File: src/rtl/receive_slot_allocator.sv
// receive_slot_allocator: steers each received frame into a free receive-queue slot.
// Build option RECEIVE_SLOT_ALLOCATOR_DROP_EN drops frames instead of stalling when full.
module receive_slot_allocator #(
  parameter int RECEIVE_QUE_SLOTS = 4,
  parameter int MAX_FRAME_BYTES   = 1522
) (
  input  logic                                   clock,
  input  logic                                   reset_n,
  input  logic [8:0]                             rx_data,
  input  logic                                   rx_data_valid,
  output logic                                   rx_ready,
  output logic [8:0]                             slot_write_data,
  output logic [RECEIVE_QUE_SLOTS-1:0]           slot_write_enable,
  output logic [RECEIVE_QUE_SLOTS-1:0]           slot_enable,
  input  logic [RECEIVE_QUE_SLOTS-1:0]           slot_release,
  output logic [$clog2(RECEIVE_QUE_SLOTS+1)-1:0] slots_free,
  output logic [15:0]                            drop_count,
  output logic [15:0]                            truncate_count
);
  localparam int N  = RECEIVE_QUE_SLOTS;
  localparam int PW = $clog2(N);
  localparam int CW = $clog2(MAX_FRAME_BYTES + 1);
  localparam int FW = $clog2(N + 1);

  typedef enum logic [1:0] {S_IDLE, S_WRITE, S_DISCARD} state_t;
  typedef enum logic [1:0] {ST_FREE, ST_FILLING, ST_FULL} slot_t;

  state_t        r_state, w_next;
  slot_t         r_status [N];
  logic [PW-1:0] r_alloc_ptr, r_cur;
  logic [PW-1:0] w_free_idx, w_probe, w_slot, w_ptr_next;
  logic [CW-1:0] r_count, w_count_next;
  logic [N-1:0]  r_done1, r_done2, r_wen;
  logic [8:0]    r_wdata;
  logic [15:0]   r_drop, r_trunc;
  logic [FW-1:0] w_free_cnt;
  logic          w_free_any, w_accept, w_alloc, w_write;
  logic          w_wlast, w_done, w_drop, w_trunc;

  // lowest offset from alloc_ptr wins, so scan offsets high to low
  always_comb begin
    w_free_any = 1'b0;
    w_free_idx = '0;
    w_probe    = '0;
    w_free_cnt = '0;
    for (int i = 0; i < N; i++)
      if (r_status[i] == ST_FREE) w_free_cnt = w_free_cnt + FW'(1);
    for (int i = N - 1; i >= 0; i--) begin
      w_probe = PW'((int'(r_alloc_ptr) + i) % N);
      if (r_status[w_probe] == ST_FREE) begin
        w_free_any = 1'b1;
        w_free_idx = w_probe;
      end
    end
  end

  assign w_ptr_next = (w_free_idx == PW'(N - 1)) ? '0 : w_free_idx + PW'(1);
  assign w_slot     = (r_state == S_IDLE) ? w_free_idx : r_cur;

  always_comb begin
    w_next       = r_state;
    rx_ready     = 1'b1;
    w_accept     = 1'b0;
    w_alloc      = 1'b0;
    w_write      = 1'b0;
    w_wlast      = rx_data[8];
    w_done       = 1'b0;
    w_drop       = 1'b0;
    w_trunc      = 1'b0;
    w_count_next = r_count;
    unique case (r_state)
      S_IDLE: begin
`ifdef RECEIVE_SLOT_ALLOCATOR_DROP_EN
        rx_ready = 1'b1;
`else
        rx_ready = w_free_any;
`endif
        w_accept = rx_data_valid && rx_ready;
        if (w_accept && w_free_any) begin
          w_alloc      = 1'b1;
          w_write      = 1'b1;
          w_count_next = CW'(1);
          if (rx_data[8]) w_done = 1'b1;
          else            w_next = S_WRITE;
        end else if (w_accept) begin
          w_drop = 1'b1;
          if (!rx_data[8]) w_next = S_DISCARD;
        end
      end
      S_WRITE: begin
        w_accept = rx_data_valid;
        if (w_accept) begin
          w_write      = 1'b1;
          w_count_next = r_count + CW'(1);
          if (rx_data[8]) begin
            w_done = 1'b1;
            w_next = S_IDLE;
          end else if (w_count_next == CW'(MAX_FRAME_BYTES)) begin
            w_wlast = 1'b1;
            w_done  = 1'b1;
            w_trunc = 1'b1;
            w_next  = S_DISCARD;
          end
        end
      end
      S_DISCARD: begin
        w_accept = rx_data_valid;
        if (w_accept && rx_data[8]) w_next = S_IDLE;
      end
      default: w_next = S_IDLE;
    endcase
  end

  always_ff @(posedge clock or negedge reset_n) begin
    if (!reset_n) r_state <= S_IDLE;
    else          r_state <= w_next;
  end

  // FULL is delayed two edges so the last byte reaches the FIFO first
  always_ff @(posedge clock or negedge reset_n) begin
    if (!reset_n) begin
      for (int i = 0; i < N; i++) r_status[i] <= ST_FREE;
      r_alloc_ptr <= '0;
      r_cur       <= '0;
      r_count     <= '0;
      r_done1     <= '0;
      r_done2     <= '0;
      r_wen       <= '0;
      r_wdata     <= '0;
      r_drop      <= '0;
      r_trunc     <= '0;
    end else begin
      r_wen <= '0;
      if (w_write) begin
        r_wen   <= N'(1) << w_slot;
        r_wdata <= {w_wlast, rx_data[7:0]};
      end
      r_done1 <= w_done ? (N'(1) << w_slot) : '0;
      r_done2 <= r_done1;
      r_count <= w_count_next;
      if (w_alloc) begin
        r_cur       <= w_free_idx;
        r_alloc_ptr <= w_ptr_next;
      end
      if (w_drop && r_drop != 16'hFFFF)   r_drop  <= r_drop + 16'd1;
      if (w_trunc && r_trunc != 16'hFFFF) r_trunc <= r_trunc + 16'd1;
      for (int i = 0; i < N; i++) begin
        if (w_alloc && w_free_idx == PW'(i))
          r_status[i] <= ST_FILLING;
        else if (r_done2[i])
          r_status[i] <= ST_FULL;
        else if (slot_release[i] && r_status[i] == ST_FULL)
          r_status[i] <= ST_FREE;
      end
    end
  end

  always_comb begin
    slot_enable = '0;
    for (int i = 0; i < N; i++)
      slot_enable[i] = (r_status[i] == ST_FULL);
  end

  assign slots_free        = w_free_cnt;
  assign slot_write_data   = r_wdata;
  assign slot_write_enable = r_wen;
  assign drop_count        = r_drop;
  assign truncate_count    = r_trunc;

endmodule

File: config.mk
export PLATFORM = ihp-sg13g2
export DESIGN_NAME = receive_slot_allocator
export DESIGN_NICKNAME = d
export VERILOG_FILES = /design/src/rtl/receive_slot_allocator.sv
export SDC_FILE = /design/constraint.sdc
export NUM_CORES = 1
export LEC_CHECK = 0
export BUFFER_PORTS_ARGS = -buffer_cell sg13g2_buf_4
export CAP_MARGIN = 10
export CORE_ASPECT_RATIO = 1.75
export CORE_MARGIN = 20
export CORE_UTILIZATION = 40
export CTS_CLUSTER_DIAMETER = 200
export DETAILED_ROUTE_END_ITERATION = 8
export PLACE_DENSITY = 0.68
export SYNTH_ARGS = -nofsm -noshare
export SYNTH_HDL_FRONTEND = slang
export SYNTH_SLANG_ARGS = --single-unit
File: constraint.sdc
create_clock -name clock -period 2 [get_ports clock]
set_input_delay 0.1 -clock clock [delete_from_list [all_inputs] [get_ports clock]]
set_output_delay 0.1 -clock clock [all_outputs]
set_load 0.1 [all_outputs]
Yosys cells after proc, flatten, opt, wreduce, memory -nomap -nowiden
Cells that the tools add are included. W data, S select, Z words.

Add/subtract/negate cells: 10. Order comparisons: 4. Eq/ne operators: 19. Shift operators: 1. Mux-type cells: 71. Bitwise gates (word level): 4. Reduce and logical (&&, ||, !) cells: 30.

Operators by type and width (number): $mux W2 (34); $add A16 B1 Y16 const B (2); $ne A16 B16 Y1 const B (2); $mux W1 (22); $mux W11 (2); $pmux W11 S2 (1); $logic_not A2 Y1 (10); $bmux W2 S2 (4); $eq A2 B2 Y1 const B (7); $logic_and A1 B1 Y1 (13); $ge A3 B3 Y1 const B (4); $not A2 Y3 (4); $reduce_bool A3 Y1 (4); $add A11 B1 Y11 const B (1); $eq A11 B11 Y1 const B (1); $add A3 B1 Y3 const B (3); $mux W3 (3); $ne A3 B3 Y1 const B (3); $mux W4 (2); $pmux W2 S3 (1); $reduce_and A6 Y1 (1); $add A2 B1 Y2 const B (2); $add A2 B2 Y2 const B (2); $eq A2 B1 Y1 const B (2); other kinds (7) (9).

Flip-flop bits (word level): 78. Input bits: 16. Output and inout port bits: 53. Logic and storage cells: 153.

Depth between registers and ports, before layout
Gate-level depths: netlist of the first run.

Depth after elaboration: 16. Depth in mapped cells: 7. Depth with buffers taken out: 5.

Worst setup path before layout of the first run
No wires, ideal clock.

Kind: flip-flop to output port. Start: register r_status[0] (netlist bit). End: output port slots_free[1]. Arrival: 2.624 ns. Data required time: 1.900 ns. Setup slack: -0.724 ns. Cell stages (with the launch flop): 5. Path buffers: 1. Cells stage by stage: dfrbpq_1 > or2_1 > buf_2 > nor4_1 > a221oi_1.

Longest elaborated chain between the ends: 2.

RTL lines: from (decl) (line 29) `slot_t r_status [N];`; from (signal, indexed assignment) (line 149) `r_status[i] <= ST_FILLING;`; from (signal, indexed assignment) (line 151) `r_status[i] <= ST_FULL;`; from (signal, indexed assignment) (line 153) `r_status[i] <= ST_FREE;`; $logic_not A2 Y1 (line 47) `if (r_status[i] == ST_FREE) w_free_cnt = w_free_cnt + FW'(1);`; $mux W3 (line 47); to (decl) (line 16) `output logic [$clog2(RECEIVE_QUE_SLOTS+1)-1:0] slots_free,`.

Every way passes these cells.

Final worst setup path of the first run
Start: register r_count[2]. End: register r_trunc[7] (netlist: truncate_count[7]).

Longest elaborated chain between the ends: 7.

RTL lines: from (decl) (line 32) `logic [CW-1:0] r_count, w_count_next;`; from (signal assigned) (line 140) `r_count <= w_count_next;`; $add A11 B1 Y11 (line 94) `w_count_next = r_count + CW'(1);`; $eq A11 B11 Y1 (line 98) `end else if (w_count_next == CW'(MAX_FRAME_BYTES)) begin`; $mux W1 (line 98); $mux W1 (line 95) `if (rx_data[8]) begin`; $mux W1 (line 92) `if (w_accept) begin`; $mux W1 (line 71) `unique case (r_state)`; $logic_and A1 B1 Y1 (line 146) `if (w_trunc && r_trunc != 16'hFFFF) r_trunc <= r_trunc + 16'd1;`; to (signal assigned) (line 146); to (decl) (line 35) `logic [15:0] r_drop, r_trunc;`.

Every way passes these cells. A chain may end at the register's enable or synchronous reset.

==> results.cfg, run 1 <==
[yosys]
synth_area_leader_cell = dfrbpq_1
synth_most_common_cell = dfrbpq_1
synth_area_per_cell_um2 = 17.5
netlist_area_um2 = 5810
netlist_top_cells_count = dfrbpq_1 (62), o21ai_1 (31), buf_1 (20), nor2_1 (20), nand2_1 (18)
yosys_register_bits = 62
synth_ff_type = dfrbpq_1
netlist_instances = 331
yosysWarningCount = 1
netlist_top_cells_area = dfrbpq_1 (52%), o21ai_1 (4.8%), mux2_1 (3.4%)
synth.distinct_cells = 34
ys_seq_area_share_pct = 52.3
synth_top_area_share_pct = 52.3

[clocking]
ctsHoldBuffers = 9
cts_setup_buffers = 0
htreeDepth = 4
clk_latency_ns = 0.30
cts_buffers = 17
clkTransAtPathRegs_ns = 0.03
cts.sinks = 62
cts_buffer_depth = 2
tritoncts = built
ctsResizeCount = 0
cts_root_buf = buf_8

[sta]
fanout_violations = 1
fin_crit_ns = 1.70
hold_viol_final = 0
whs_ns = 0.0167
slew_violations = 0
maxSlewHeadroom_pct = 87.5
fmax_ghz = 0.587
worst_slew_pin_slew_ns = 0.313
final.setup.worst_slack_ns = 0.297
fin_skew_ns = 0.00841
setup-violations-final = 0
rsz0062_at_grt = no
period_share_pct = 85.2
setup_tns_ns = 0

[detailed_routing]
vias = 2597
drt_iter0_markers = 149
first_pass_iters = 4
ant_nets = 0
wl_per_cell_um = 25.8
viasPerCell = 6.20
drc = 0
routed_wl_um = 10800

[layout]
register_area_um2 = 3040
drive_gt1_share_pct = 18.6
fin_cells = 419
post-route-util_pct = 53.0
multiInputGateArea_um2 = 2420
n_fill_cell = 780
syn_to_final_growth_pct = 28.3
nNetsFinal = 435
diodes = 0
fin_area_um2 = 7450

[global_routing]
grt.total_usage_pct = 5.88
gr-total-overflow = 0
grt_max_degree = 17
grt_first_pass_wirelength_um = 16600
grt_antenna_before_repair = 0
grt_pass1_vias = 2533

[power_and_ir_drop]
fin_total_pwr_mw = 5.56
vdd_ir_drop_max_v = 0.00584
cellPowerDensity_nw_per_um2 = 746
leakagePower_nw = 468

[place]
place_area_um2 = 6540
gp_congestion = 0.511
dp_hpwl_um = 8340
dp_slack_ns = 0.329
port_buffers = 52
placedCellCount = 391

[worst_setup_path]
path_cells = nand4_1, nor3_2, mux2_2, buf_1, nor4_1, xor2_1
cp-start-kind = flop
cp.arrival_ns = 1.87
crit_type = reg -> reg
slowest_stage = mux2_2
required_ns = 2.17
cp_max_fo = 8
cp-end-kind = flop
cp_slowest_stage_delay_ns = 0.28

[floorplan]
std_cell_rows = 41
die_x_um = 131
start_util_pct = 41.3
die_h_um = 199
dieArea_um2 = 26100
tap_cells = 0
pin_count = 69
core-area_um2 = 14100

[job]
cap_violations = 0

[worst_hold_path]
hp-class = in -> async

[run_status]
outcome = complete, but fails checks
violations = fanout limit
## per-layer routing
metal	share of wire (%)	wire [µm]	vias to the layer above	track usage, %
Metal1	-	-	1366	-
Metal2	63	6760	1173	17.7
Metal3	35	3820	58	7.33
Metal4	2.0	220	0	0
Metal5	0	0	-	0
## area by class of cell
type	instances	area share, %
inverter	9	0.657
multi-input combinational	230	32.5
clock inverter	2	0.146
tie	16	1.56
timing repair buffer	83	14.3
sequential	62	40.8
clock buffer	17	10.1
## logic make-up after synthesis
group	share of synthesized area, %
buffers and inverters	6.00
and+or+nand+nor	22.0
muxes	3.78
DFF	52.3
other	0.125
xor gates and xnor gates	4.25
AOI/OAI and AO/OA	11.6
## registers in the layout, summed over array words and instances, names as in the netlist, 4 cells and up
register	flops
truncate_count	16
r_count	11
slot_write_data	9
r_status	8
r_done1	4
r_done2	4
slot_write_enable	4
## cells in the final DEF (no fill, tap or decap), types with 5 or more instances in the layout
master          n
o21ai_1        31
a221oi_1        7
nor2b_1        14
dfrbpq_1       62
nor2_1         20
nand2_1        18
nand2b_1       17
and2_1          5
xnor2_1         6
nor4_1         14
buf_4          52
a21oi_1        17
xor2_1         11
inv_1          11
tielo          16
buf_16         16
a21o_1          8
or2_1           5
buf_1          20
nor3_1          7
mux2_1         11
dlygate4sd3_1   9
nand4_1         8
nand3_1        12
## worst max-delay path, delay by kind of cell (launching register included)
kind | cells | cell delay (ns)
simple gates | 3 | 0.73
flops | 1 | 0.25
xor+xnor | 1 | 0.15
mux | 1 | 0.28
buf+inv | 1 | 0.17
## worst paths after layout
path,from,slack (ns),cells past startpoint,end
max reg2reg,r_count[2],0.30,6,truncate_count[7]
max in group asynchronous,reset_n,1.43,4,truncate_count[13]
max,r_count[2],0.30,6,truncate_count[7]
min,reset_n,0.02,1,r_count[5]
min in group clock,slot_release[3],0.06,4,r_status[1]
min reg2reg,r_done1[0],0.20,0,r_done2[0]
## where the power goes
group	switching (mW)	internal, mW
Clock	0.438	1.20
Combinational	1.21	0.560
Sequential	0.134	2.02
Total	1.78	3.78
(Power assumes the default switching activity.)
==> inputs of run 2 (changes only) <==
--- a/config.mk
+++ b/config.mk
@@ -8,11 +8,11 @@
 export BUFFER_PORTS_ARGS = -buffer_cell sg13g2_buf_4
 export CAP_MARGIN = 10
 export CORE_ASPECT_RATIO = 1.75
-export CORE_MARGIN = 20
 export CORE_UTILIZATION = 40
 export CTS_CLUSTER_DIAMETER = 200
 export DETAILED_ROUTE_END_ITERATION = 8
 export PLACE_DENSITY = 0.68
+export RECOVER_POWER = 50
 export SYNTH_ARGS = -nofsm -noshare
 export SYNTH_HDL_FRONTEND = slang
 export SYNTH_SLANG_ARGS = --single-unit
==> run 2 against run 1 <==
Against the previous run: the run still ends with fanout limit unresolved; via count down 0.62%; global-route usage rose by 0.58 points; sequential power about the same; count of clock-buffer cells in the layout is the same; wire length rose by 1.1%; cell count down 0.72%.
==> results.cfg, run 2 (same netlist as run 1, synthesis figures left out) <==
[sta]
fanout_violations = 1
rsz0062_at_grt = no
setup_tns_ns = 0
fmax_ghz = 0.601
fin_crit_ns = 1.66
fin_skew_ns = 0.00361
hold_viol_final = 0
whs_ns = 0.0568
period_share_pct = 83.1
setup-violations-final = 0
worst_slew_pin_slew_ns = 0.448
maxSlewHeadroom_pct = 82.1
slew_violations = 0

[worst_setup_path]
cp_max_fo = 8
cp.arrival_ns = 1.83
cp-start-kind = flop
reg2reg_depth = 6
required_ns = 2.16
critPathCapture = truncate_count[3]
crit_type = reg -> reg
r2r_start = r_count[2]
crit_start = r_count[2]
rrSetupSlack_ns = 0.34
cp-end-kind = flop
timing.rr.end = truncate_count[3]

[detailed_routing]
route.metal4.wl_um = 200
routed_wl_um = 10900
highest_layer = Metal4
viasPerCell = 6.20
dr_wl_metal3_um = 3830
drt_iter0_markers = 134
wl_per_cell_um = 26.3
vias = 2581
drc = 0
first_pass_iters = 4
ant_nets = 0
drt-metal2-wl_um = 6890

[layout]
nNetsFinal = 432
final_common_cell = dfrbpq_1
mostFrequentLayoutCells = dfrbpq_1 (62), buf_4 (37), buf_1 (33)
largest_register_ffs = 16
drive_gt1_share_pct = 14.9
n_fill_cell = 790
syn_to_final_growth_pct = 26.1
diodes = 0

[job]
cap_violations = 0

[floorplan]
die_x_um = 126
std_cell_rows = 41
dieArea_um2 = 24500
die_h_um = 194
core-area_um2 = 14100
start_util_pct = 41.3
tap_cells = 0
pin_count = 69

[place]
port_buffers = 52
gp_congestion = 0.524
dp_hpwl_um = 8240

[clocking]
cts_setup_buffers = 0
clk_latency_ns = 0.29
cts_buffers = 17
cts_root_buf = buf_8
htreeDepth = 4
cts_buffer_depth = 2
clkTransAtPathRegs_ns = 0.03
tritoncts = built
ctsResizeCount = 0
cts.sinks = 62

[power_and_ir_drop]
p_sw_mw = 1.78
cellPowerDensity_nw_per_um2 = 752
vdd_ir_drop_max_v = 0.0110
p_seq_share_pct = 39.0
leakagePower_nw = 471
p_int_mw = 3.72
clockPowerShare_pct = 29.8
swShare_pct = 32.3
comb_power_share_pct = 31.2

[global_routing]
grt_antenna_before_repair = 0
gr-total-overflow = 0
grt_pass1_vias = 2619
grt_max_degree = 17
grt.total_usage_pct = 6.46
grt_first_pass_wirelength_um = 17100

[run_status]
violations = fanout limit
outcome = complete, but fails checks

[worst_hold_path]
hp-class = in -> reg
## run 2: changes by cell type in the layout (fill, tap and decap cells not counted), sizes merged
cell / previous run / this run
buf: 91 / 88
## run 2: area by class of cell
type	instances	area (µm²)	area share [%]
clock buffers	17	749	10.2
clock inverters	2	10.9	0.149
inverters	9	49.0	0.669
multi-input cells	230	2420	33.1
flip-flops and latches	62	3040	41.5
tie cells	16	116	1.59
repair buffers	80	933	12.7
## run 2: per-stage QoR
step                      cells  power (mW)  worst slack (ns)  cell area, µm²  util, %
final                       416        5.50             0.337            7320     52.1
after global routing        416        5.73             0.199            7320     52.1
after CTS                   416        5.59             0.347            7440     52.9
after detailed placement    388        3.92             0.363            6530     46.4
after global placement      388        3.90             0.403            6530     46.4
after floorplan             346        3.50             0.113            5930        -
## run 2: worst min-delay path by stage
stage / start / to / depth (start not counted)
after floorplan: rx_data_valid / r_state[1] / 1
after global placement: r_done1[0] / r_done2[0] / 0
after detailed placement: r_done1[3] / r_done2[3] / 0
after CTS: reset_n / r_count[7] / 1
after global routing: slot_release[3] / r_status[1] / 4
final: slot_release[3] / r_status[1] / 4
## run 2: layer usage
| layer | up-vias | track usage [%] |
|---|---|---|
| Metal1 | 1364 | - |
| Metal4 | 0 | 0 |
| Metal5 | - | 0 |
| Metal2 | 1183 | 19.4 |
| Metal3 | 34 | 7.96 |
## run 2: worst max-delay path, stage by stage, from the launching register on
cell and delay, ns:
dfrbpq_1 0.25, nand4_1 0.25, nor3_2 0.24, mux2_2 0.28, buf_1 0.16, nor4_1 0.21
xor2_1 0.14
## run 2: repair_timing
| action | 4_1_cts | 5_1_grt |
|---|---|---|
| endpoints found under the hold margin | 10 | 0 |
| setup endpoints to repair | 0 | 0 |
| hold buffers | 9 | 0 |
## run 2: power groups by stage
stage / clock network [mW] / registers [mW] / logic, mW
floorplan: 0 / 2.39 / 1.12
global placement: 0 / 2.16 / 1.74
detailed placement: 0 / 2.16 / 1.75
CTS: 1.67 / 2.15 / 1.77
global route: 1.72 / 2.18 / 1.84
finish: 1.64 / 2.15 / 1.71
==> inputs of run 3 (changes only) <==
--- a/config.mk
+++ b/config.mk
@@ -11,7 +11,7 @@
 export CORE_UTILIZATION = 40
 export CTS_CLUSTER_DIAMETER = 200
 export DETAILED_ROUTE_END_ITERATION = 8
-export PLACE_DENSITY = 0.68
+export PLACE_DENSITY = 0.7
 export RECOVER_POWER = 50
 export SYNTH_ARGS = -nofsm -noshare
 export SYNTH_HDL_FRONTEND = slang
==> constraint.sdc (replaced) <==
create_clock -name clock -period 1.4 [get_ports clock]
set_input_delay 0.07 -clock clock [delete_from_list [all_inputs] [get_ports clock]]
set_output_delay 0.07 -clock clock [all_outputs]
set_load 0.1 [all_outputs]
==> run 3 against run 2 <==
Against the previous run: design area increased by 8.4%; the flow still finishes with violations (fanout limit); cell count increased by 15%; combinational power increased by 63%; via count increased by 11%; flip-flop and latch count unchanged; die area unchanged; core utilization increased by 4.3 points; critical endpoint is now slots_free[1]; register-to-register slack got worse by 0.28 ns; setup slack got worse by 0.28 ns; clock power increased by 51%; global-route usage increased by 0.37 points.
==> results.cfg, run 3 (same netlist as run 1, synthesis figures left out) <==
[run_status]
outcome = complete, but fails checks
violations = fanout limit

[layout]
largest_register_ffs = 16
diodes = 0
n_fill_cell = 772
mostFrequentLayoutCells = buf_1 (95), dfrbpq_1 (46), o21ai_1 (31)
fin_cells = 479
syn_to_final_growth_pct = 36.6
final_common_cell = buf_1
nNetsFinal = 482
drive_gt1_share_pct = 19.2

[floorplan]
pin_count = 69
start_util_pct = 41.3
std_cell_rows = 41
die_h_um = 194
core-area_um2 = 14100
die_x_um = 126
dieArea_um2 = 24500
tap_cells = 0

[clocking]
clk_latency_ns = 0.30
cts_buffers = 17
cts_buffer_depth = 2
clkTransAtPathRegs_ns = 0.03
cts.sinks = 62
tritoncts = built
cts_root_buf = buf_8
htreeDepth = 4

[global_routing]
grt_antenna_before_repair = 0
grt_pass1_vias = 2799
grt.total_usage_pct = 6.84
gr-total-overflow = 0
grt_first_pass_wirelength_um = 18100
grt_max_degree = 17

[worst_setup_path]
cp-end-kind = output pin
critPathCapture = slots_free[1]
rrSetupSlack_ns = 0.06
reg2reg_depth = 13
r2r_start = r_count[6]
cp-start-kind = flop
crit_start = r_status[4]
cp.arrival_ns = 1.27
timing.rr.end = r_count[7]
cp_max_fo = 5
crit_type = reg -> out
required_ns = 1.33

[place]
port_buffers = 52
gp_congestion = 0.507
placedCellCount = 415
dp_hpwl_um = 8690
dp_slack_ns = 0.0273

[power_and_ir_drop]
leakagePower_nw = 436
cellPowerDensity_nw_per_um2 = 1050
vdd_ir_drop_max_v = 0.00889

[sta]
setup-violations-final = 0
period_share_pct = 96.0
slew_violations = 0
fmax_ghz = 0.744
fin_crit_ns = 1.34
setup_tns_ns = 0
fanout_violations = 1
hold_viol_final = 0
fin_skew_ns = 0.00691
rsz0062_at_grt = yes
maxSlewHeadroom_pct = 82.8
final.setup.worst_slack_ns = 0.0556
worst_slew_pin_slew_ns = 0.431

[detailed_routing]
wl_per_cell_um = 24.5
drt_iter0_markers = 206
ant_nets = 0
first_pass_iters = 4
viasPerCell = 5.99
vias = 2867
drc = 0
routed_wl_um = 11700

[worst_hold_path]
hp-class = in -> reg

[job]
cap_violations = 0
[run 3: how the worst min path moves through the flow]
stage,depth (start not counted),to,startpoint,slack [ns]
2_1_floorplan,1,r_state[1],rx_data_valid,0.15
3_3_place_gp,0,r_done2[0],r_done1[0],0.19
3_5_place_dp,0,r_done2[2],r_done1[2],0.18
4_1_cts,3,r_done1[2],rx_data[8],0.02
5_1_grt,4,r_status[7],slot_release[0],0.02
6_report,3,r_done1[2],rx_data[8],0.02
[run 3: layout make-up]
cell class	instances	area (µm²)	area share [%]
Clock buffer	30	844	10.6
Multi-Input combinational cell	230	2540	32.0
Sequential cell	62	3070	38.7
Clock inverter	2	10.9	0.137
Tie cell	16	116	1.46
Timing Repair Buffer	130	1310	16.5
Inverter	9	49.0	0.618
[run 3: what timing repair did]
item,4_1_cts,5_1_grt
cloned,0,0
setup buffers,2,20
endpoints found under the hold margin,15,0
hold buffers,10,0
resized for setup,3,23
pin swaps,1,8
setup endpoints to repair,1,16
[run 3: per-layer routing]
metal	vias up	routed length, µm	track usage [%]
Metal1	1479	-	-
Metal3	81	4150	8.49
Metal2	1305	7040	20.4
Metal4	2	543	0.0391
Metal5	-	4	0
[run 3: through the flow]
step	utilization (%)	area (µm²)	power, mW	hold WS [ns]
final	56.4	7930	8.33	0.0172
after global routing	56.4	7930	8.68	0.0228
after CTS	55.6	7810	8.33	0.0161
after detailed placement	48.1	6770	5.74	0.184
after global placement	48.1	6770	5.71	0.185
after floorplan	-	5960	4.95	0.149
[run 3: critical path, cell delays in order, from the launching register on]
cell      delay, ns
dfrbpq_2       0.19
or2_2          0.17
buf_8          0.09
o21ai_1        0.09
nand2b_1       0.08
a221oi_1       0.20
buf_8          0.16
[run 3: power breakdown]
group	switching [mW]	internal, mW
registers	0.167	2.90
logic	1.85	0.937
clock network	0.662	1.81
